==> src/rtl/keypad_if.sv <==
// keypad_if: pins and keydown outputs of the 4x4 keypad scanner.
// master = scanner (drives columns, pulses, digit); slave = keypad/consumer side.
interface keypad_if;
  logic       row_1;
  logic       row_2;
  logic       row_3;
  logic       row_4;
  logic       col_1;
  logic       col_2;
  logic       col_3;
  logic       col_4;
  logic       keydown_start;
  logic       keydown_confirm;
  logic       keydown_clear;
  logic       keydown_num;
  logic [3:0] num;

  modport master (
    input  row_1, row_2, row_3, row_4,
    output col_1, col_2, col_3, col_4,
    output keydown_start, keydown_confirm, keydown_clear, keydown_num, num
  );

  modport slave (
    output row_1, row_2, row_3, row_4,
    input  col_1, col_2, col_3, col_4,
    input  keydown_start, keydown_confirm, keydown_clear, keydown_num, num
  );
endinterface

==> src/rtl/keypad_scanner.sv <==
// keypad_scanner: scans a 4x4 active-low matrix keypad one column per clock,
// debounces over whole 4-cycle frames and emits one-cycle keydown pulses.
// Optional digit auto-repeat is enabled by defining KEYPAD_AUTOREPEAT_EN.
// Key codes are {column[1:0], row[1:0]} of the single pressed key.
module keypad_scanner #(
  parameter int DEBOUNCE_FRAMES      = 3,
  parameter int REPEAT_DELAY_FRAMES  = 100,
  parameter int REPEAT_PERIOD_FRAMES = 25
) (
  input logic      clk,
  input logic      rst,
  keypad_if.master kp
);

  if (DEBOUNCE_FRAMES < 2 || DEBOUNCE_FRAMES > 15 ||
      REPEAT_DELAY_FRAMES < 1 || REPEAT_PERIOD_FRAMES < 1) begin : g_param_check
    $error("keypad_scanner: parameter out of range");
  end

  localparam logic [3:0] DB_CNT = 4'(DEBOUNCE_FRAMES);

  typedef enum logic [1:0] {
    IDLE     = 2'd0,
    PRESS_DB = 2'd1,
    HELD     = 2'd2,
    REL_DB   = 2'd3
  } state_e;

  state_e      state_q, state_d;
  logic [1:0]  col_idx_q, col_idx_d;
  logic [3:0]  col_n_q, col_n_d;
  logic [11:0] snap_q, snap_d;
  logic [3:0]  cnt_q, cnt_d;
  logic [3:0]  cand_q, cand_d;
  logic        kd_start_q, kd_start_d;
  logic        kd_confirm_q, kd_confirm_d;
  logic        kd_clear_q, kd_clear_d;
  logic        kd_num_q, kd_num_d;
  logic [3:0]  num_q, num_d;
`ifdef KEYPAD_AUTOREPEAT_EN
  logic [15:0] rep_cnt_q, rep_cnt_d;
  logic        rep_armed_q, rep_armed_d;
  logic [15:0] rep_next, rep_target;
`endif

  logic [3:0]  row_hit;
  logic [15:0] frame;
  logic        frame_end;
  logic [4:0]  key_cnt;
  logic [3:0]  key_idx;
  logic        no_key, one_key;
  logic        accept, rep_pulse;

  function automatic logic key_is_digit(input logic [3:0] k);
    return (k[3:2] != 2'd3 && k[1:0] != 2'd3) || (k == {2'd1, 2'd3});
  endfunction

  function automatic logic [3:0] key_digit(input logic [3:0] k);
    if (k[1:0] == 2'd3) return 4'd0;
    return 4'(k[1:0]) * 4'd3 + 4'(k[3:2]) + 4'd1;
  endfunction

  // Rows are active-low; the current column's hits complete the frame on its last edge.
  assign row_hit   = ~{kp.row_4, kp.row_3, kp.row_2, kp.row_1};
  assign frame     = {row_hit, snap_q};
  assign frame_end = (col_idx_q == 2'd3);
  assign no_key    = (key_cnt == 5'd0);
  assign one_key   = (key_cnt == 5'd1);
`ifdef KEYPAD_AUTOREPEAT_EN
  assign rep_next   = rep_cnt_q + 16'd1;
  assign rep_target = rep_armed_q ? 16'(REPEAT_PERIOD_FRAMES) : 16'(REPEAT_DELAY_FRAMES);
`endif

  // Count pressed keys in the frame and remember the index of the (last) one found.
  always_comb begin
    key_cnt = 5'd0;
    key_idx = 4'd0;
    for (int i = 0; i < 16; i++) begin
      if (frame[i]) begin
        key_cnt = key_cnt + 5'd1;
        key_idx = 4'(i);
      end
    end
  end

  // Next-state: column rotation, frame snapshot, per-frame debounce FSM, pulses.
  always_comb begin
    col_idx_d = col_idx_q + 2'd1;
    col_n_d   = {col_n_q[2:0], col_n_q[3]};
    snap_d    = snap_q;
    case (col_idx_q)
      2'd0:    snap_d[3:0]  = row_hit;
      2'd1:    snap_d[7:4]  = row_hit;
      2'd2:    snap_d[11:8] = row_hit;
      default: snap_d       = snap_q;
    endcase
    state_d   = state_q;
    cnt_d     = cnt_q;
    cand_d    = cand_q;
    accept    = 1'b0;
    rep_pulse = 1'b0;
`ifdef KEYPAD_AUTOREPEAT_EN
    rep_cnt_d   = rep_cnt_q;
    rep_armed_d = rep_armed_q;
`endif
    if (frame_end) begin
      case (state_q)
        IDLE: begin
          if (one_key) begin
            cand_d  = key_idx;
            cnt_d   = 4'd1;
            state_d = PRESS_DB;
          end
        end
        PRESS_DB: begin
          if (one_key && key_idx == cand_q) begin
            cnt_d = cnt_q + 4'd1;
            if (cnt_q + 4'd1 == DB_CNT) begin
              state_d = HELD;
              accept  = 1'b1;
`ifdef KEYPAD_AUTOREPEAT_EN
              rep_cnt_d   = 16'd0;
              rep_armed_d = 1'b0;
`endif
            end
          end else if (one_key) begin
            cand_d = key_idx;
            cnt_d  = 4'd1;
          end else begin
            state_d = IDLE;
          end
        end
        HELD: begin
          if (no_key) begin
            cnt_d   = 4'd1;
            state_d = REL_DB;
          end
`ifdef KEYPAD_AUTOREPEAT_EN
          else if (one_key) begin
            // Multi-key frames fall through and freeze the repeat count.
            if (rep_next == rep_target) begin
              rep_cnt_d   = 16'd0;
              rep_armed_d = 1'b1;
              rep_pulse   = 1'b1;
            end else begin
              rep_cnt_d = rep_next;
            end
          end
`endif
        end
        REL_DB: begin
          if (no_key) begin
            cnt_d = cnt_q + 4'd1;
            if (cnt_q + 4'd1 == DB_CNT) begin
              state_d = IDLE;
              cnt_d   = 4'd0;
            end
          end else begin
            state_d = HELD;
`ifdef KEYPAD_AUTOREPEAT_EN
            rep_cnt_d   = 16'd0;
            rep_armed_d = 1'b0;
`endif
          end
        end
        default: state_d = IDLE;
      endcase
    end
    kd_start_d   = accept && (cand_q == {2'd3, 2'd0});
    kd_confirm_d = accept && (cand_q == {2'd3, 2'd1});
    kd_clear_d   = accept && (cand_q == {2'd3, 2'd2});
    kd_num_d     = (accept || rep_pulse) && key_is_digit(cand_q);
    num_d        = kd_num_d ? key_digit(cand_q) : num_q;
  end

  // State and output registers; everything returns to the scan-start state on reset.
  always_ff @(posedge clk) begin
    if (rst) begin
      state_q      <= IDLE;
      col_idx_q    <= 2'd0;
      col_n_q      <= 4'b1110;
      snap_q       <= 12'd0;
      cnt_q        <= 4'd0;
      cand_q       <= 4'd0;
      kd_start_q   <= 1'b0;
      kd_confirm_q <= 1'b0;
      kd_clear_q   <= 1'b0;
      kd_num_q     <= 1'b0;
      num_q        <= 4'd0;
`ifdef KEYPAD_AUTOREPEAT_EN
      rep_cnt_q    <= 16'd0;
      rep_armed_q  <= 1'b0;
`endif
    end else begin
      state_q      <= state_d;
      col_idx_q    <= col_idx_d;
      col_n_q      <= col_n_d;
      snap_q       <= snap_d;
      cnt_q        <= cnt_d;
      cand_q       <= cand_d;
      kd_start_q   <= kd_start_d;
      kd_confirm_q <= kd_confirm_d;
      kd_clear_q   <= kd_clear_d;
      kd_num_q     <= kd_num_d;
      num_q        <= num_d;
`ifdef KEYPAD_AUTOREPEAT_EN
      rep_cnt_q    <= rep_cnt_d;
      rep_armed_q  <= rep_armed_d;
`endif
    end
  end

  assign kp.col_1           = col_n_q[0];
  assign kp.col_2           = col_n_q[1];
  assign kp.col_3           = col_n_q[2];
  assign kp.col_4           = col_n_q[3];
  assign kp.keydown_start   = kd_start_q;
  assign kp.keydown_confirm = kd_confirm_q;
  assign kp.keydown_clear   = kd_clear_q;
  assign kp.keydown_num     = kd_num_q;
  assign kp.num             = num_q;

endmodule
==> src/flat_wrapper.sv <==
// flat-port wrapper written by rule: the top's interface ports become plain ports
module keypad_scanner_flat 
#(
  parameter int DEBOUNCE_FRAMES      = 3,
  parameter int REPEAT_DELAY_FRAMES  = 100,
  parameter int REPEAT_PERIOD_FRAMES = 25
)
  (clk, rst, kp_row_1, kp_row_2, kp_row_3, kp_row_4, kp_col_1, kp_col_2, kp_col_3, kp_col_4, kp_keydown_start, kp_keydown_confirm, kp_keydown_clear, kp_keydown_num, kp_num);
  keypad_if kp_i ();
  input logic clk;
  input logic rst;
  input wire logic [$bits(kp_i.row_1)-1:0] kp_row_1;
  input wire logic [$bits(kp_i.row_2)-1:0] kp_row_2;
  input wire logic [$bits(kp_i.row_3)-1:0] kp_row_3;
  input wire logic [$bits(kp_i.row_4)-1:0] kp_row_4;
  output wire logic [$bits(kp_i.col_1)-1:0] kp_col_1;
  output wire logic [$bits(kp_i.col_2)-1:0] kp_col_2;
  output wire logic [$bits(kp_i.col_3)-1:0] kp_col_3;
  output wire logic [$bits(kp_i.col_4)-1:0] kp_col_4;
  output wire logic [$bits(kp_i.keydown_start)-1:0] kp_keydown_start;
  output wire logic [$bits(kp_i.keydown_confirm)-1:0] kp_keydown_confirm;
  output wire logic [$bits(kp_i.keydown_clear)-1:0] kp_keydown_clear;
  output wire logic [$bits(kp_i.keydown_num)-1:0] kp_keydown_num;
  output wire logic [$bits(kp_i.num)-1:0] kp_num;
  assign kp_i.row_1 = kp_row_1;
  assign kp_i.row_2 = kp_row_2;
  assign kp_i.row_3 = kp_row_3;
  assign kp_i.row_4 = kp_row_4;
  assign kp_col_1 = kp_i.col_1;
  assign kp_col_2 = kp_i.col_2;
  assign kp_col_3 = kp_i.col_3;
  assign kp_col_4 = kp_i.col_4;
  assign kp_keydown_start = kp_i.keydown_start;
  assign kp_keydown_confirm = kp_i.keydown_confirm;
  assign kp_keydown_clear = kp_i.keydown_clear;
  assign kp_keydown_num = kp_i.keydown_num;
  assign kp_num = kp_i.num;
  keypad_scanner #(.DEBOUNCE_FRAMES(DEBOUNCE_FRAMES), .REPEAT_DELAY_FRAMES(REPEAT_DELAY_FRAMES), .REPEAT_PERIOD_FRAMES(REPEAT_PERIOD_FRAMES)) u_core (.clk(clk), .rst(rst), .kp(kp_i));
endmodule
==> config.mk <==
export PLATFORM = ihp-sg13g2
export DESIGN_NAME = keypad_scanner_flat
export DESIGN_NICKNAME = d
export VERILOG_FILES = /design/src/rtl/keypad_if.sv /design/src/rtl/keypad_scanner.sv /design/src/flat_wrapper.sv
export SDC_FILE = /design/constraint.sdc
export NUM_CORES = 1
export LEC_CHECK = 0
export BUFFER_PORTS_ARGS = -buffer_cell sg13g2_buf_4
export CAP_MARGIN = 20
export CORE_UTILIZATION = 50
export DETAILED_ROUTE_END_ITERATION = 10
export GPL_TIMING_DRIVEN = 0
export PLACE_DENSITY_LB_ADDON = 0.12
export SYNTH_ARGS = -nofsm -noshare
export SYNTH_HDL_FRONTEND = slang
export SYNTH_SLANG_ARGS = --single-unit
==> constraint.sdc <==
create_clock -name clk -period 2.84 [get_ports clk]
set_clock_uncertainty 0.15 [all_clocks]
set_input_delay 0.426 -clock clk [delete_from_list [all_inputs] [get_ports clk]]
set_output_delay 0.426 -clock clk [all_outputs]
set_load 0.02 [all_outputs]
==> report_table.html, run 1 <==
<table>
<tr><th>Metric</th><th>Value</th></tr>
<tr><th colspan="2">Synth</th></tr>
<tr><td>Library cell occupying the most area in the post-synthesis netlist</td><td>sg13g2_dfrbpq_1</td></tr>
<tr><td>Post-Synthesis Cell Area</td><td>0.00468 mm2</td></tr>
<tr><td>Compound-gate portion of the synthesized area</td><td>16.3%</td></tr>
<tr><td>Post-synthesis share of cell area spent on and, or, nand and nor gates</td><td>30.4%</td></tr>
<tr><td>Synthesis Warnings</td><td>1</td></tr>
<tr><td>Synthesized-area fraction occupied by xor and xnor cells</td><td>6.20%</td></tr>
<tr><td>Fraction of synthesized area in multiplexers</td><td>2.71%</td></tr>
<tr><td>Proportion of synthesized chip area in sequential cells</td><td>37.6%</td></tr>
<tr><td>Post-Synthesis Cells</td><td>341</td></tr>
<tr><td>Ranking of synthesized cells by area</td><td>sg13g2_dfrbpq_1, sg13g2_o21ai_1, sg13g2_nor2_1</td></tr>
<tr><td>Count of cell types in the netlist</td><td>33</td></tr>
<tr><td>Main combinational cell family by area after synthesis</td><td>simple AND/OR/NAND/NOR gates</td></tr>
<tr><td>Top-area cell type share of the netlist area</td><td>37.6%</td></tr>
<tr><td>Number of register bits inferred by synthesis</td><td>36</td></tr>
<tr><td>Mean area per synthesized cell</td><td>13.7 um2</td></tr>
<tr><th colspan="2">Floorplan</th></tr>
<tr><td># IOs</td><td>18</td></tr>
<tr><td>Rows</td><td>25</td></tr>
<tr><td>Horizontal die dimension</td><td>132 um</td></tr>
<tr><td>Tap cell count</td><td>0</td></tr>
<tr><td>Std-Cell Core Area</td><td>0.00912 mm2</td></tr>
<tr><td>Area enclosed by the die boundary</td><td>0.0174 mm2</td></tr>
<tr><td>Effective utilization at floorplan</td><td>51.4%</td></tr>
<tr><td>Die boundary height</td><td>132 um</td></tr>
<tr><th colspan="2">Setup path</th></tr>
<tr><td>Worst path depth</td><td>15</td></tr>
<tr><td>Endpoint of the most critical setup path</td><td>u_core.kp.num[3]</td></tr>
<tr><td>Standard cell with the maximum stage delay on the critical path</td><td>sg13g2_xor2_1</td></tr>
<tr><td>Worst path cell trace</td><td>buf_8 &gt; buf_1 &gt; xnor2_1 &gt; xor2_1 &gt; xnor2_1 &gt; xor2_1 &gt; a221oi_1 &gt; buf_2 &gt; nand2_2 &gt; nor4_2 &gt; nand4_1 &gt; buf_4 &gt; buf_1 &gt; or3_1 &gt; a21oi_2</td></tr>
<tr><td>Classification of the worst setup path</td><td>register to register</td></tr>
<tr><td>Largest stage delay, worst path</td><td>0.23 ns</td></tr>
<tr><td>Worst-case register-to-register setup slack</td><td>0.18 ns</td></tr>
<tr><td>Worst reg2reg path endpoint</td><td>u_core.kp.num[3]</td></tr>
<tr><td>Cell family with the largest share of critical-path delay</td><td>XOR/XNOR gates</td></tr>
<tr><td>Count of buffering cells on the critical path with inverters included</td><td>5</td></tr>
<tr><td>Max FO, Critical Path</td><td>8</td></tr>
<tr><td>Number of cell instances on the worst register-to-register path</td><td>15</td></tr>
<tr><td>Signal arrival time at the worst endpoint</td><td>2.61 ns</td></tr>
<tr><td>Critical path endpoint category</td><td>register</td></tr>
<tr><td>R2R Path Start</td><td>u_core.snap_q[11]</td></tr>
<tr><td>Critical Path Start Type</td><td>register</td></tr>
<tr><td>Setup crit start</td><td>u_core.snap_q[11]</td></tr>
<tr><td>Required time reported for the critical path endpoint</td><td>2.79 ns</td></tr>
<tr><th colspan="2">Hold path</th></tr>
<tr><td>Tightest Hold Check Type</td><td>register to register</td></tr>
<tr><th colspan="2">Finish</th></tr>
<tr><td>Filler instances</td><td>523</td></tr>
<tr><td>Diodes inserted</td><td>0</td></tr>
<tr><td>Combined area of the multi-input logic cells</td><td>0.00260 mm2</td></tr>
<tr><td>Share of layout cells above drive strength 1</td><td>8.60%</td></tr>
<tr><td>Net total in the final layout</td><td>434</td></tr>
<tr><td>Layout Area Growth over Synthesis</td><td>17.4%</td></tr>
<tr><td>Final standard cell utilization of the core</td><td>60.3%</td></tr>
<tr><td>Total area of sequential cells</td><td>0.00176 mm2</td></tr>
<tr><td>Final Instance Count excl. Fillers</td><td>430</td></tr>
<tr><th colspan="2">STA</th></tr>
<tr><td>Final period utilization</td><td>93.7%</td></tr>
<tr><td>Pins Over Slew Limit</td><td>0</td></tr>
<tr><td>Time the worst path needs with I/O delays and setup</td><td>2.66 ns</td></tr>
<tr><td>Fmax achieved</td><td>0.376 GHz</td></tr>
<tr><td>Max-slew headroom</td><td>86.9%</td></tr>
<tr><td>Total count of hold-check failures in the final report</td><td>0</td></tr>
<tr><td>Worst Setup Slack, final</td><td>0.180 ns</td></tr>
<tr><td>Final setup violation count</td><td>0</td></tr>
<tr><td>Number of max-fanout violations in the final report</td><td>0</td></tr>
<tr><td>Slew at the pin with the worst max-slew slack</td><td>0.328 ns</td></tr>
<tr><td>Setup_tns</td><td>0 ns</td></tr>
<tr><th colspan="2">Clock network</th></tr>
<tr><td>Deepest clock path buffer count</td><td>2</td></tr>
<tr><td>Clock latency at the later pin of the worst-skew pair</td><td>0.23 ns</td></tr>
<tr><td>Clock tree from TritonCTS</td><td>done</td></tr>
<tr><td>TritonCTS Sinks</td><td>36</td></tr>
<tr><td>Clock buffers created by TritonCTS</td><td>9</td></tr>
<tr><td>Library cell used as clock root buffer</td><td>sg13g2_buf_4</td></tr>
<tr><td>Cts hold-fix bufs</td><td>0</td></tr>
<tr><td>Number of instances resized during post-cts repair</td><td>0</td></tr>
<tr><td>Clk slew on worst S/H paths</td><td>0.04 ns</td></tr>
<tr><td>Level count of the clock H-tree</td><td>3</td></tr>
<tr><th colspan="2">Global routing</th></tr>
<tr><td>Remaining global-route overflow</td><td>0</td></tr>
<tr><td>Combined global-route utilization of all metal layers</td><td>7.20%</td></tr>
<tr><td>Initial antenna violation count</td><td>0</td></tr>
<tr><td>Maximum number of pins on one net before global-route repair</td><td>9</td></tr>
<tr><td>Wire length of the first global-routing pass</td><td>14300 um</td></tr>
<tr><td>Via count of the first global-routing pass</td><td>2444</td></tr>
<tr><th colspan="2">Routing</th></tr>
<tr><td>Final Routed Wirelength</td><td>8590 um</td></tr>
<tr><td>Routed vias/inst</td><td>5.93</td></tr>
<tr><td>Final antenna-violating net count</td><td>0</td></tr>
<tr><td>Detail-routed net length per standard cell</td><td>20.0 um</td></tr>
<tr><td>Highest metal used</td><td>Metal4</td></tr>
<tr><td>Drt drc</td><td>0</td></tr>
<tr><td>Metal3 layer wire length in the routed design</td><td>3750 um</td></tr>
<tr><td>Initial DRC Count</td><td>200</td></tr>
<tr><td>DRT Metal2 WL</td><td>4500 um</td></tr>
<tr><td>First-pass DRT Iterations</td><td>4</td></tr>
<tr><td>Detail Route Metal4 WL</td><td>341 um</td></tr>
<tr><td>Via total after detailed routing</td><td>2552</td></tr>
<tr><th colspan="2">Power and ir drop</th></tr>
<tr><td>Int Power</td><td>0.975 mW</td></tr>
<tr><td>Leakage power summed over all cells</td><td>245 nW</td></tr>
<tr><td>Net switching power</td><td>0.349 mW</td></tr>
<tr><td>Proportion of power drawn by flip-flops and latches</td><td>54.4%</td></tr>
<tr><td>Worst IR drop on VDD</td><td>5.46 mV</td></tr>
<tr><td>Proportion of power drawn by combinational gates</td><td>27.0%</td></tr>
<tr><td>Total power of the final layout</td><td>1.32 mW</td></tr>
<tr><td>Switching Share</td><td>26.3%</td></tr>
<tr><td>Total power per unit cell area</td><td>241 mW/mm2</td></tr>
<tr><td>Portion of total power attributed to the clock network</td><td>18.6%</td></tr>
<tr><th colspan="2">Placed design</th></tr>
<tr><td>Number of buffer cells added on primary ports</td><td>15</td></tr>
<tr><td>Post-placement worst setup slack</td><td>-0.0804 ns</td></tr>
<tr><td>Post-DP HPWL</td><td>6630 um</td></tr>
<tr><td>Final Wtd Congestion</td><td>0.472</td></tr>
<tr><td>Number of placed instances with taps included</td><td>411</td></tr>
<tr><th colspan="2">Outcome</th></tr>
<tr><td>Outcome</td><td>completed</td></tr>
<tr><th colspan="2">Flow run</th></tr>
<tr><td>MaxCap Viol Count</td><td>0</td></tr>
</table>
-- Yosys cell counts, drive strengths merged --
cell type / n
and2: 8
xor2: 5
nor2: 43
or3: 1
a21oi: 24
buf: 20
nor2b: 8
or2: 7
nor4: 5
o21ai: 38
nand3b: 2
nand2: 32
a21o: 6
inv: 16
or4: 3
dfrbpq: 36
nand2b: 11
and3: 1
a221oi: 6
mux2: 7
tiehi: 1
a22oi: 3
nand4: 8
nor3: 15
xnor2: 15
nand3: 20
-- placed cells by master, fill, tap and decap left out, types with 7 or more instances in the layout --
cell              n
sg13g2_nand3_1   20
sg13g2_a21oi_1   23
sg13g2_and2_1     8
sg13g2_o21ai_1   38
sg13g2_mux2_1     7
sg13g2_tiehi     36
sg13g2_inv_1     20
sg13g2_nor2_1    43
sg13g2_xnor2_1   15
sg13g2_nand2b_1  11
sg13g2_nor3_1    15
sg13g2_or2_1      7
sg13g2_dfrbpq_1  36
sg13g2_nand4_1    8
sg13g2_buf_4     25
sg13g2_buf_1     37
sg13g2_nor2b_1    8
sg13g2_nand2_1   31
-- logic make-up (layout without fill, tap and decap cells) --
family / count (synthesis) / in the layout
and+or+nand+nor: 164 / 164
AOI/OAI and AO/OA: 77 / 77
DFF: 36 / 36
buffers and inverters: 36 / 90
xor gates and xnor gates: 20 / 20
muxes: 7 / 7
other: 1 / 36
-- cell type report --
type / count / share of cell area (%)
Multi-Input combinational cell: 268 / 47.3
Sequential cell: 36 / 32.1
Clock buffer: 9 / 2.38
Inverter: 16 / 1.58
Tie cell: 36 / 4.75
Buffer: 20 / 4.06
Clock inverter: 4 / 0.396
Timing Repair Buffer: 41 / 7.42
-- worst min path at each step --
stage,start,end,slack (ns),cells after the start
3_5_place_dp,u_core.col_n_q[3],u_core.col_n_q[0],0.13,1
3_3_place_gp,u_core.col_n_q[3],u_core.col_n_q[0],0.12,1
4_1_cts,u_core.col_n_q[3],u_core.col_n_q[0],0.14,1
2_1_floorplan,u_core.col_idx_q[0],u_core.col_idx_q[0],0.13,1
5_1_grt,u_core.col_n_q[3],u_core.col_n_q[0],0.16,1
6_report,u_core.col_n_q[3],u_core.col_n_q[0],0.13,1
-- timing repair --
item | in CTS | in global routing
setup endpoints to repair | 1 | 7
setup buffers | 0 | 6
pin swaps | 1 | 2
-- through the flow --
step                      instance area [um2]  hold slack [ns]
after floorplan                          4940            0.131
after global placement                   5160            0.119
after detailed placement                 5300            0.127
after CTS                                5450            0.138
after global routing                     5500            0.159
final                                    5500            0.133
-- power by group through the flow --
| stage | Sequential, mW | Combinational, mW | Clock, mW |
|---|---|---|---|
| 2_1_floorplan | 0.726 | 0.267 | 0 |
| 3_3_place_gp | 0.728 | 0.321 | 0 |
| 6_report | 0.720 | 0.357 | 0.246 |
| 5_1_grt | 0.721 | 0.396 | 0.279 |
| 3_5_place_dp | 0.728 | 0.342 | 0 |
| 4_1_cts | 0.720 | 0.343 | 0.255 |
-- per-layer routing --
| layer | vias up | GRT usage (%) |
|---|---|---|
| Metal5 | - | 0 |
| Metal4 | 0 | 0.163 |
| Metal3 | 73 | 10.9 |
| Metal2 | 1137 | 18.8 |
| Metal1 | 1342 | - |
-- flip-flops by register name (all words and copies together) (netlist names), 2 cells and up --
signal	flops
u_core.snap_q	12
u_core.col_idx_q	2
u_core.cnt_q	4
u_core.kp.num	4
u_core.cand_q	4
u_core.col_n_q	4
u_core.state_q	2
-- worst register-to-register path, stage delays in order (launching register included) --
cell,delay [ns]
sg13g2_dfrbpq_1,0.19
sg13g2_buf_8,0.07
sg13g2_buf_1,0.17
sg13g2_xnor2_1,0.17
sg13g2_xor2_1,0.23
sg13g2_xnor2_1,0.14
sg13g2_xor2_1,0.17
sg13g2_a221oi_1,0.18
sg13g2_buf_2,0.13
sg13g2_nand2_2,0.07
sg13g2_nor4_2,0.23
sg13g2_nand4_1,0.16
sg13g2_buf_4,0.11
sg13g2_buf_1,0.13
sg13g2_or3_1,0.18
sg13g2_a21oi_2,0.07
No activity file was read; power rests on OpenSTA's default activity.
==> inputs of run 2 (changes only) <==
CTS_BUF_LIST = sg13g2_buf_8 sg13g2_buf_16   (was not set)
==> run 2 against run 1 <==
Against the previous run:
- utilization rose by 1.1 points
- cell area is 1.8% higher
- sequential share of layout area down 0.57 points
- critical path type unchanged
==> report_table.html, run 2 (synthesis results as in run 1) <==
<table>
<tr><th>Metric</th><th>Value</th></tr>
<tr><th colspan="2">Outcome</th></tr>
<tr><td>Outcome</td><td>completed</td></tr>
<tr><th colspan="2">Power and ir drop</th></tr>
<tr><td>Proportion of power drawn by flip-flops and latches</td><td>49.4% (-5.0 points)</td></tr>
<tr><td>Total power per unit cell area</td><td>261 mW/mm2 (+8.5%)</td></tr>
<tr><td>Total power of the final layout</td><td>1.46 mW (+11%)</td></tr>
<tr><td>Leakage power summed over all cells</td><td>243 nW (-0.85%)</td></tr>
<tr><td>Net switching power</td><td>0.369 mW (+5.8%)</td></tr>
<tr><td>Int Power</td><td>1.09 mW (+12%)</td></tr>
<tr><td>Portion of total power attributed to the clock network</td><td>26.2% (+7.6 points)</td></tr>
<tr><td>Switching Share</td><td>25.2% (-1.1 points)</td></tr>
<tr><td>Proportion of power drawn by combinational gates</td><td>24.4% (-2.6 points)</td></tr>
<tr><td>Worst IR drop on VDD</td><td>4.00 mV (-27%)</td></tr>
<tr><th colspan="2">STA</th></tr>
<tr><td>Total count of hold-check failures in the final report</td><td>0 (unchanged)</td></tr>
<tr><td>Slew at the pin with the worst max-slew slack</td><td>0.326 ns (-0.00188 ns)</td></tr>
<tr><td>Fmax achieved</td><td>0.376 GHz (about the same)</td></tr>
<tr><td>Pins Over Slew Limit</td><td>0 (unchanged)</td></tr>
<tr><td>Number of max-fanout violations in the final report</td><td>0 (unchanged)</td></tr>
<tr><td>Max-slew headroom</td><td>87.0% (about the same)</td></tr>
<tr><td>Time the worst path needs with I/O delays and setup</td><td>2.66 ns (+0.000621 ns)</td></tr>
<tr><td>Final setup violation count</td><td>0 (unchanged)</td></tr>
<tr><td>Post-route worst hold slack</td><td>0.130 ns (-0.00298 ns)</td></tr>
<tr><td>Final period utilization</td><td>93.7% (about the same)</td></tr>
<tr><td>Setup_tns</td><td>0 ns (unchanged)</td></tr>
<tr><th colspan="2">Routing</th></tr>
<tr><td>Detail-routed net length per standard cell</td><td>19.8 um (-0.97%)</td></tr>
<tr><td>Metal3 layer wire length in the routed design</td><td>3760 um (+0.37%)</td></tr>
<tr><td>Drt drc</td><td>0 (unchanged)</td></tr>
<tr><td>Routed vias/inst</td><td>5.82 (-1.9%)</td></tr>
<tr><td>First-pass DRT Iterations</td><td>4 (unchanged)</td></tr>
<tr><td>Highest metal used</td><td>Metal5</td></tr>
<tr><td>Via total after detailed routing</td><td>2516 (-1.4%)</td></tr>
<tr><td>Final antenna-violating net count</td><td>0 (unchanged)</td></tr>
<tr><td>Detail Route Metal4 WL</td><td>350 um (+2.6%)</td></tr>
<tr><td>DRT Metal2 WL</td><td>4430 um (-1.6%)</td></tr>
<tr><td>Final Routed Wirelength</td><td>8540 um (-0.51%)</td></tr>
<tr><td>Initial DRC Count</td><td>179 (-11%)</td></tr>
<tr><th colspan="2">Finish</th></tr>
<tr><td>Combined area of the multi-input logic cells</td><td>0.00261 mm2 (+0.14%)</td></tr>
<tr><td>Total area of sequential cells</td><td>0.00176 mm2 (unchanged)</td></tr>
<tr><td>Final Instance Count excl. Fillers</td><td>432 (+0.47%)</td></tr>
<tr><td>Commonest cells after routing, fill and taps aside</td><td>sg13g2_nor2_1, sg13g2_buf_1, sg13g2_o21ai_1, sg13g2_dfrbpq_1, sg13g2_tiehi</td></tr>
<tr><td>Filler instances</td><td>512 (-2.1%)</td></tr>
<tr><td>Register name with the most flops</td><td>u_core.snap_q</td></tr>
<tr><td>Share of layout cells above drive strength 1</td><td>8.80% (+0.19 points)</td></tr>
<tr><td>Most common library cell in the layout ignoring fill and taps</td><td>sg13g2_nor2_1</td></tr>
<tr><td>Final standard cell utilization of the core</td><td>61.4% (+1.1 points)</td></tr>
<tr><td>Layout Area Growth over Synthesis</td><td>19.5%</td></tr>
<tr><td>Flip-flop count of the largest register, all copies and words added</td><td>12 (unchanged)</td></tr>
<tr><td>Net total in the final layout</td><td>436 (+0.46%)</td></tr>
<tr><td>Diodes inserted</td><td>0 (unchanged)</td></tr>
<tr><th colspan="2">Clock network</th></tr>
<tr><td>Clk slew on worst S/H paths</td><td>0.03 ns (about the same)</td></tr>
<tr><td>Cts hold-fix bufs</td><td>0 (unchanged)</td></tr>
<tr><td>Library cell used as clock root buffer</td><td>sg13g2_buf_8</td></tr>
<tr><td>TritonCTS Sinks</td><td>36 (unchanged)</td></tr>
<tr><td>Clock tree from TritonCTS</td><td>done</td></tr>
<tr><td>Clock buffers created by TritonCTS</td><td>9 (unchanged)</td></tr>
<tr><td>Clock latency at the later pin of the worst-skew pair</td><td>0.17 ns (-0.06 ns)</td></tr>
<tr><td>Level count of the clock H-tree</td><td>3 (unchanged)</td></tr>
<tr><td>Deepest clock path buffer count</td><td>2 (unchanged)</td></tr>
<tr><th colspan="2">Global routing</th></tr>
<tr><td>Combined global-route utilization of all metal layers</td><td>7.17% (-0.029 points)</td></tr>
<tr><td>Wire length of the first global-routing pass</td><td>14300 um (-0.31%)</td></tr>
<tr><td>Initial antenna violation count</td><td>0 (unchanged)</td></tr>
<tr><td>Remaining global-route overflow</td><td>0 (unchanged)</td></tr>
<tr><td>Maximum number of pins on one net before global-route repair</td><td>9 (unchanged)</td></tr>
<tr><td>Via count of the first global-routing pass</td><td>2442 (-0.082%)</td></tr>
<tr><th colspan="2">Setup path</th></tr>
<tr><td>Standard cell with the maximum stage delay on the critical path</td><td>sg13g2_xor2_1</td></tr>
<tr><td>Critical Path Start Type</td><td>register</td></tr>
<tr><td>Cell family with the largest share of critical-path delay</td><td>XOR/XNOR gates</td></tr>
<tr><td>Critical path endpoint category</td><td>register</td></tr>
<tr><td>Largest stage delay, worst path</td><td>0.23 ns (about the same)</td></tr>
<tr><td>Classification of the worst setup path</td><td>register to register</td></tr>
<tr><td>Count of buffering cells on the critical path with inverters included</td><td>5 (unchanged)</td></tr>
<tr><td>Required time reported for the critical path endpoint</td><td>2.73 ns (-0.06 ns)</td></tr>
<tr><td>Worst path cell trace</td><td>buf_8 &gt; buf_1 &gt; xnor2_1 &gt; xor2_1 &gt; xnor2_1 &gt; xor2_1 &gt; a221oi_1 &gt; buf_2 &gt; nand2_2 &gt; nor4_2 &gt; nand4_1 &gt; buf_4 &gt; buf_1 &gt; or3_1 &gt; a21oi_2</td></tr>
<tr><td>Max FO, Critical Path</td><td>8 (unchanged)</td></tr>
<tr><td>Signal arrival time at the worst endpoint</td><td>2.55 ns (-0.06 ns)</td></tr>
<tr><th colspan="2">Placed design</th></tr>
<tr><td>Number of placed instances with taps included</td><td>411 (unchanged)</td></tr>
<tr><td>Final Wtd Congestion</td><td>0.472 (unchanged)</td></tr>
<tr><td>Number of buffer cells added on primary ports</td><td>15 (unchanged)</td></tr>
<tr><td>Post-DP HPWL</td><td>6630 um (unchanged)</td></tr>
<tr><th colspan="2">Floorplan</th></tr>
<tr><td>Std-Cell Core Area</td><td>0.00912 mm2 (unchanged)</td></tr>
<tr><td>Die boundary height</td><td>132 um (unchanged)</td></tr>
<tr><td>Horizontal die dimension</td><td>132 um (unchanged)</td></tr>
<tr><td>Tap cell count</td><td>0 (unchanged)</td></tr>
<tr><td>Rows</td><td>25 (unchanged)</td></tr>
<tr><td>Area enclosed by the die boundary</td><td>0.0174 mm2 (unchanged)</td></tr>
<tr><td># IOs</td><td>18 (unchanged)</td></tr>
<tr><td>Effective utilization at floorplan</td><td>51.4% (unchanged)</td></tr>
<tr><th colspan="2">Flow run</th></tr>
<tr><td>MaxCap Viol Count</td><td>0 (unchanged)</td></tr>
<tr><th colspan="2">Hold path</th></tr>
<tr><td>Tightest Hold Check Type</td><td>register to register</td></tr>
</table>
## run 2: changes by cell type in the layout (fill, tap and decap cells not counted)
cell,before,now
sg13g2_nand2_1,31,30
sg13g2_buf_1,37,39
sg13g2_buf_4,25,16
sg13g2_buf_8,4,13
sg13g2_nand2_2,1,2
## run 2: power by group through the flow
stage	registers (mW)	logic, mW	clock network (mW)
floorplan	0.726	0.267	0
global placement	0.728	0.321	0
detailed placement	0.728	0.342	0
CTS	0.723	0.343	0.393
global route	0.725	0.396	0.415
finish	0.723	0.357	0.383
## run 2: metal layers
metal / vias to the layer above / global-route usage, %
Metal5: - / 0
Metal4: 2 / 0.163
Metal3: 66 / 11.2
Metal2: 1102 / 18.2
Metal1: 1346 / -
## run 2: repair_timing
action | CTS | global route
pin swaps | 1 | 3
resized for setup | 0 | 1
endpoints found under the setup margin | 1 | 7
setup buffers | 0 | 8
endpoints found under the hold margin | 0 | 0
## run 2: stage by stage
stage	setup slack [ns]	cell area, um2
6_report	0.179	5600
2_1_floorplan	0.428	4940
4_1_cts	0.0415	5540
5_1_grt	-0.0334	5600
3_3_place_gp	0.148	5160
3_5_place_dp	-0.0804	5300
## run 2: area by class of cell
type,instances,area share (%)
multi-input combinational,268,46.6
tie,36,4.67
clock buffer,9,3.79
inverter,16,1.56
buffer,20,3.99
sequential,36,31.5
timing repair buffer,43,7.55
clock inverter,4,0.389
## run 2: worst register-to-register path, stage by stage, from the launching register on
cell and delay [ns]:
sg13g2_dfrbpq_1 0.18, sg13g2_buf_8 0.07, sg13g2_buf_1 0.16, sg13g2_xnor2_1 0.17, sg13g2_xor2_1 0.23, sg13g2_xnor2_1 0.14, sg13g2_xor2_1 0.17, sg13g2_a221oi_1 0.18
sg13g2_buf_2 0.13, sg13g2_nand2_2 0.07, sg13g2_nor4_2 0.23, sg13g2_nand4_1 0.16, sg13g2_buf_4 0.11, sg13g2_buf_1 0.13, sg13g2_or3_1 0.18, sg13g2_a21oi_2 0.07
## run 2: worst paths after layout
check	from	end	slack (ns)	cells after the start
setup / recovery	u_core.snap_q[11]	u_core.kp.num[3]	0.18	15
hold / removal	u_core.col_n_q[3]	u_core.col_n_q[0]	0.13	1
setup reg to reg	u_core.snap_q[11]	u_core.kp.num[3]	0.18	15
hold reg to reg	u_core.col_n_q[3]	u_core.col_n_q[0]	0.13	1
==> inputs of run 3 (changes only) <==
PLACE_DENSITY = 0.71   (was not set)
PLACE_DENSITY_LB_ADDON = not set   (was 0.12)
clock period = 3.2 ns   (was 2.84 ns; I/O delays follow)
==> run 3 against run 2 <==
Against the previous run:
- critical path depth down 1
- sequential power down 11%
- largest power group unchanged
- power down 11%
- largest cell class unchanged
==> report_table.html, run 3 (synthesis results as in run 1) <==
<table>
<tr><th>Metric</th><th>Value</th></tr>
<tr><th colspan="2">Finish</th></tr>
<tr><td>Share of layout cells above drive strength 1</td><td>8.49% (-0.31 points)</td></tr>
<tr><td>Net total in the final layout</td><td>428 (-1.8%)</td></tr>
<tr><td>Register name with the most flops</td><td>u_core.snap_q</td></tr>
<tr><td>Layout Area Growth over Synthesis</td><td>18.2%</td></tr>
<tr><td>Commonest cells after routing, fill and taps aside</td><td>sg13g2_nor2_1, sg13g2_o21ai_1, sg13g2_dfrbpq_1, sg13g2_tiehi, sg13g2_buf_1</td></tr>
<tr><td>Flip-flop count of the largest register, all copies and words added</td><td>12 (unchanged)</td></tr>
<tr><td>Diodes inserted</td><td>0 (unchanged)</td></tr>
<tr><td>Final std cell area, no fill</td><td>0.00554 mm2 (-1.1%)</td></tr>
<tr><td>Most common library cell in the layout ignoring fill and taps</td><td>sg13g2_nor2_1</td></tr>
<tr><th colspan="2">STA</th></tr>
<tr><td>Time the worst path needs with I/O delays and setup</td><td>2.90 ns (+0.238 ns)</td></tr>
<tr><td>Setup_tns</td><td>0 ns (unchanged)</td></tr>
<tr><td>Total count of hold-check failures in the final report</td><td>0 (unchanged)</td></tr>
<tr><td>Fmax achieved</td><td>0.345 GHz (-8.2%)</td></tr>
<tr><td>Number of max-fanout violations in the final report</td><td>0 (unchanged)</td></tr>
<tr><td>Pins Over Slew Limit</td><td>0 (unchanged)</td></tr>
<tr><td>Slew at the pin with the worst max-slew slack</td><td>0.363 ns (+0.0369 ns)</td></tr>
<tr><td>Max-slew headroom</td><td>85.5% (-1.5 points)</td></tr>
<tr><td>RSZ-0062 raised after global routing</td><td>no</td></tr>
<tr><td>Final setup violation count</td><td>0 (unchanged)</td></tr>
<tr><td>Final period utilization</td><td>90.6% (-3.1 points)</td></tr>
<tr><th colspan="2">Routing</th></tr>
<tr><td>First-pass DRT Iterations</td><td>4 (unchanged)</td></tr>
<tr><td>Via total after detailed routing</td><td>2458 (-2.3%)</td></tr>
<tr><td>Drt drc</td><td>0 (unchanged)</td></tr>
<tr><td>Metal3 layer wire length in the routed design</td><td>3820 um (+1.6%)</td></tr>
<tr><td>Detail-routed net length per standard cell</td><td>20.7 um (+4.7%)</td></tr>
<tr><td>DRT Metal2 WL</td><td>4730 um (+6.7%)</td></tr>
<tr><td>Detail Route Metal4 WL</td><td>236 um (-33%)</td></tr>
<tr><td>Initial DRC Count</td><td>219 (+22%)</td></tr>
<tr><td>Final Routed Wirelength</td><td>8780 um (+2.8%)</td></tr>
<tr><td>Routed vias/inst</td><td>5.80 (-0.46%)</td></tr>
<tr><td>Final antenna-violating net count</td><td>0 (unchanged)</td></tr>
<tr><th colspan="2">Global routing</th></tr>
<tr><td>Combined global-route utilization of all metal layers</td><td>7.35% (+0.18 points)</td></tr>
<tr><td>Remaining global-route overflow</td><td>0 (unchanged)</td></tr>
<tr><td>Via count of the first global-routing pass</td><td>2497 (+2.3%)</td></tr>
<tr><td>Initial antenna violation count</td><td>0 (unchanged)</td></tr>
<tr><td>Maximum number of pins on one net before global-route repair</td><td>9 (unchanged)</td></tr>
<tr><td>Wire length of the first global-routing pass</td><td>14700 um (+2.9%)</td></tr>
<tr><th colspan="2">Clock network</th></tr>
<tr><td>Clock buffers created by TritonCTS</td><td>9 (unchanged)</td></tr>
<tr><td>Clock tree from TritonCTS</td><td>done</td></tr>
<tr><td>Level count of the clock H-tree</td><td>3 (unchanged)</td></tr>
<tr><td>TritonCTS Sinks</td><td>36 (unchanged)</td></tr>
<tr><td>Number of instances resized during post-cts repair</td><td>0 (unchanged)</td></tr>
<tr><td>Post-CTS setup-driven buffer insertion count</td><td>0 (unchanged)</td></tr>
<tr><td>Clk slew on worst S/H paths</td><td>0.03 ns (about the same)</td></tr>
<tr><td>Cts hold-fix bufs</td><td>0 (unchanged)</td></tr>
<tr><td>Deepest clock path buffer count</td><td>2 (unchanged)</td></tr>
<tr><td>Library cell used as clock root buffer</td><td>sg13g2_buf_8</td></tr>
<tr><td>Clock latency at the later pin of the worst-skew pair</td><td>0.17 ns (about the same)</td></tr>
<tr><th colspan="2">Outcome</th></tr>
<tr><td>Outcome</td><td>completed</td></tr>
<tr><th colspan="2">Floorplan</th></tr>
<tr><td># IOs</td><td>18 (unchanged)</td></tr>
<tr><td>Tap cell count</td><td>0 (unchanged)</td></tr>
<tr><td>Effective utilization at floorplan</td><td>51.4% (unchanged)</td></tr>
<tr><td>Die boundary height</td><td>132 um (unchanged)</td></tr>
<tr><td>Rows</td><td>25 (unchanged)</td></tr>
<tr><td>Area enclosed by the die boundary</td><td>0.0174 mm2 (unchanged)</td></tr>
<tr><td>Std-Cell Core Area</td><td>0.00912 mm2 (unchanged)</td></tr>
<tr><td>Horizontal die dimension</td><td>132 um (unchanged)</td></tr>
<tr><th colspan="2">Power and ir drop</th></tr>
<tr><td>Worst IR drop on VDD</td><td>2.24 mV (-44%)</td></tr>
<tr><td>Total power per unit cell area</td><td>234 mW/mm2 (-10%)</td></tr>
<tr><td>Leakage power summed over all cells</td><td>248 nW (+2.2%)</td></tr>
<tr><th colspan="2">Setup path</th></tr>
<tr><td>Required time reported for the critical path endpoint</td><td>3.09 ns (+0.36 ns)</td></tr>
<tr><td>Worst path cell trace</td><td>buf_8 &gt; buf_1 &gt; xnor2_1 &gt; xor2_1 &gt; xnor2_1 &gt; xor2_1 &gt; a221oi_1 &gt; nand2_2 &gt; nor4_2 &gt; nand4_1 &gt; buf_4 &gt; buf_1 &gt; or3_1 &gt; a21oi_2</td></tr>
<tr><td>Classification of the worst setup path</td><td>register to register</td></tr>
<tr><td>Standard cell with the maximum stage delay on the critical path</td><td>sg13g2_nor4_2</td></tr>
<tr><td>Critical path endpoint category</td><td>register</td></tr>
<tr><td>Critical Path Start Type</td><td>register</td></tr>
<tr><td>Signal arrival time at the worst endpoint</td><td>2.79 ns (+0.24 ns)</td></tr>
<tr><td>Largest stage delay, worst path</td><td>0.35 ns (+0.12 ns)</td></tr>
<tr><td>Max FO, Critical Path</td><td>8 (unchanged)</td></tr>
<tr><th colspan="2">Placed design</th></tr>
<tr><td>Final Wtd Congestion</td><td>0.483 (+2.4%)</td></tr>
<tr><td>Number of buffer cells added on primary ports</td><td>15 (unchanged)</td></tr>
<tr><td>Placed standard-cell area</td><td>0.00530 mm2 (unchanged)</td></tr>
<tr><td>Post-DP HPWL</td><td>6790 um (+2.4%)</td></tr>
<tr><th colspan="2">Flow run</th></tr>
<tr><td>MaxCap Viol Count</td><td>0 (unchanged)</td></tr>
<tr><th colspan="2">Hold path</th></tr>
<tr><td>Tightest Hold Check Type</td><td>register to register</td></tr>
</table>
run 3: final timing paths:
| path | end | slack, ns | cells past startpoint | startpoint |
|---|---|---|---|---|
| worst min-delay path | u_core.col_n_q[0] | 0.13 | 1 | u_core.col_n_q[3] |
| worst min register to register | u_core.col_n_q[0] | 0.13 | 1 | u_core.col_n_q[3] |
| worst max register to register | u_core.kp.num[3] | 0.30 | 14 | u_core.snap_q[11] |
| worst max-delay path | u_core.kp.num[3] | 0.30 | 14 | u_core.snap_q[11] |
run 3: layout make-up:
cell class / count / area, um2
clock inverter: 4 / 21.8
inverter: 16 / 87.1
clock buffer: 9 / 212
timing repair buffer: 35 / 363
fill: 517 / 3580
buffer: 20 / 223
multi-input combinational: 268 / 2600
tie: 36 / 261
sequential: 36 / 1760
run 3: through the flow:
step,setup slack [ns],hold slack [ns],cells,utilization (%),power (mW)
6_report,0.301,0.130,424,60.7,1.30
5_1_grt,0.0636,0.137,424,60.7,1.36
4_1_cts,0.347,0.133,424,60.7,1.30
3_5_place_dp,0.230,0.125,411,58.1,0.954
3_3_place_gp,0.413,0.124,391,56.6,0.932
2_1_floorplan,0.734,0.131,376,-,0.881
run 3: per-layer routing:
| metal | GRT usage (%) | vias to the layer above | share of wire, % |
|---|---|---|---|
| Metal4 | 0.298 | 0 | 2.7 |
| Metal2 | 18.8 | 1077 | 54 |
| Metal3 | 11.3 | 50 | 43 |
| Metal1 | - | 1331 | - |
| Metal5 | 0 | - | 0 |
run 3: where the power goes:
group	switching (mW)	internal (mW)
logic	0.186	0.127
clock network	0.134	0.210
registers	0.0138	0.628
total	0.333	0.964
run 3: worst max-delay path, delay by kind of cell (launching register included):
| kind | cells | cell delay [ns] |
|---|---|---|
| buf+inv | 4 | 0.47 |
| simple gates | 4 | 0.84 |
| xor+xnor | 4 | 0.74 |
| flops | 1 | 0.18 |
| compound gates | 2 | 0.39 |
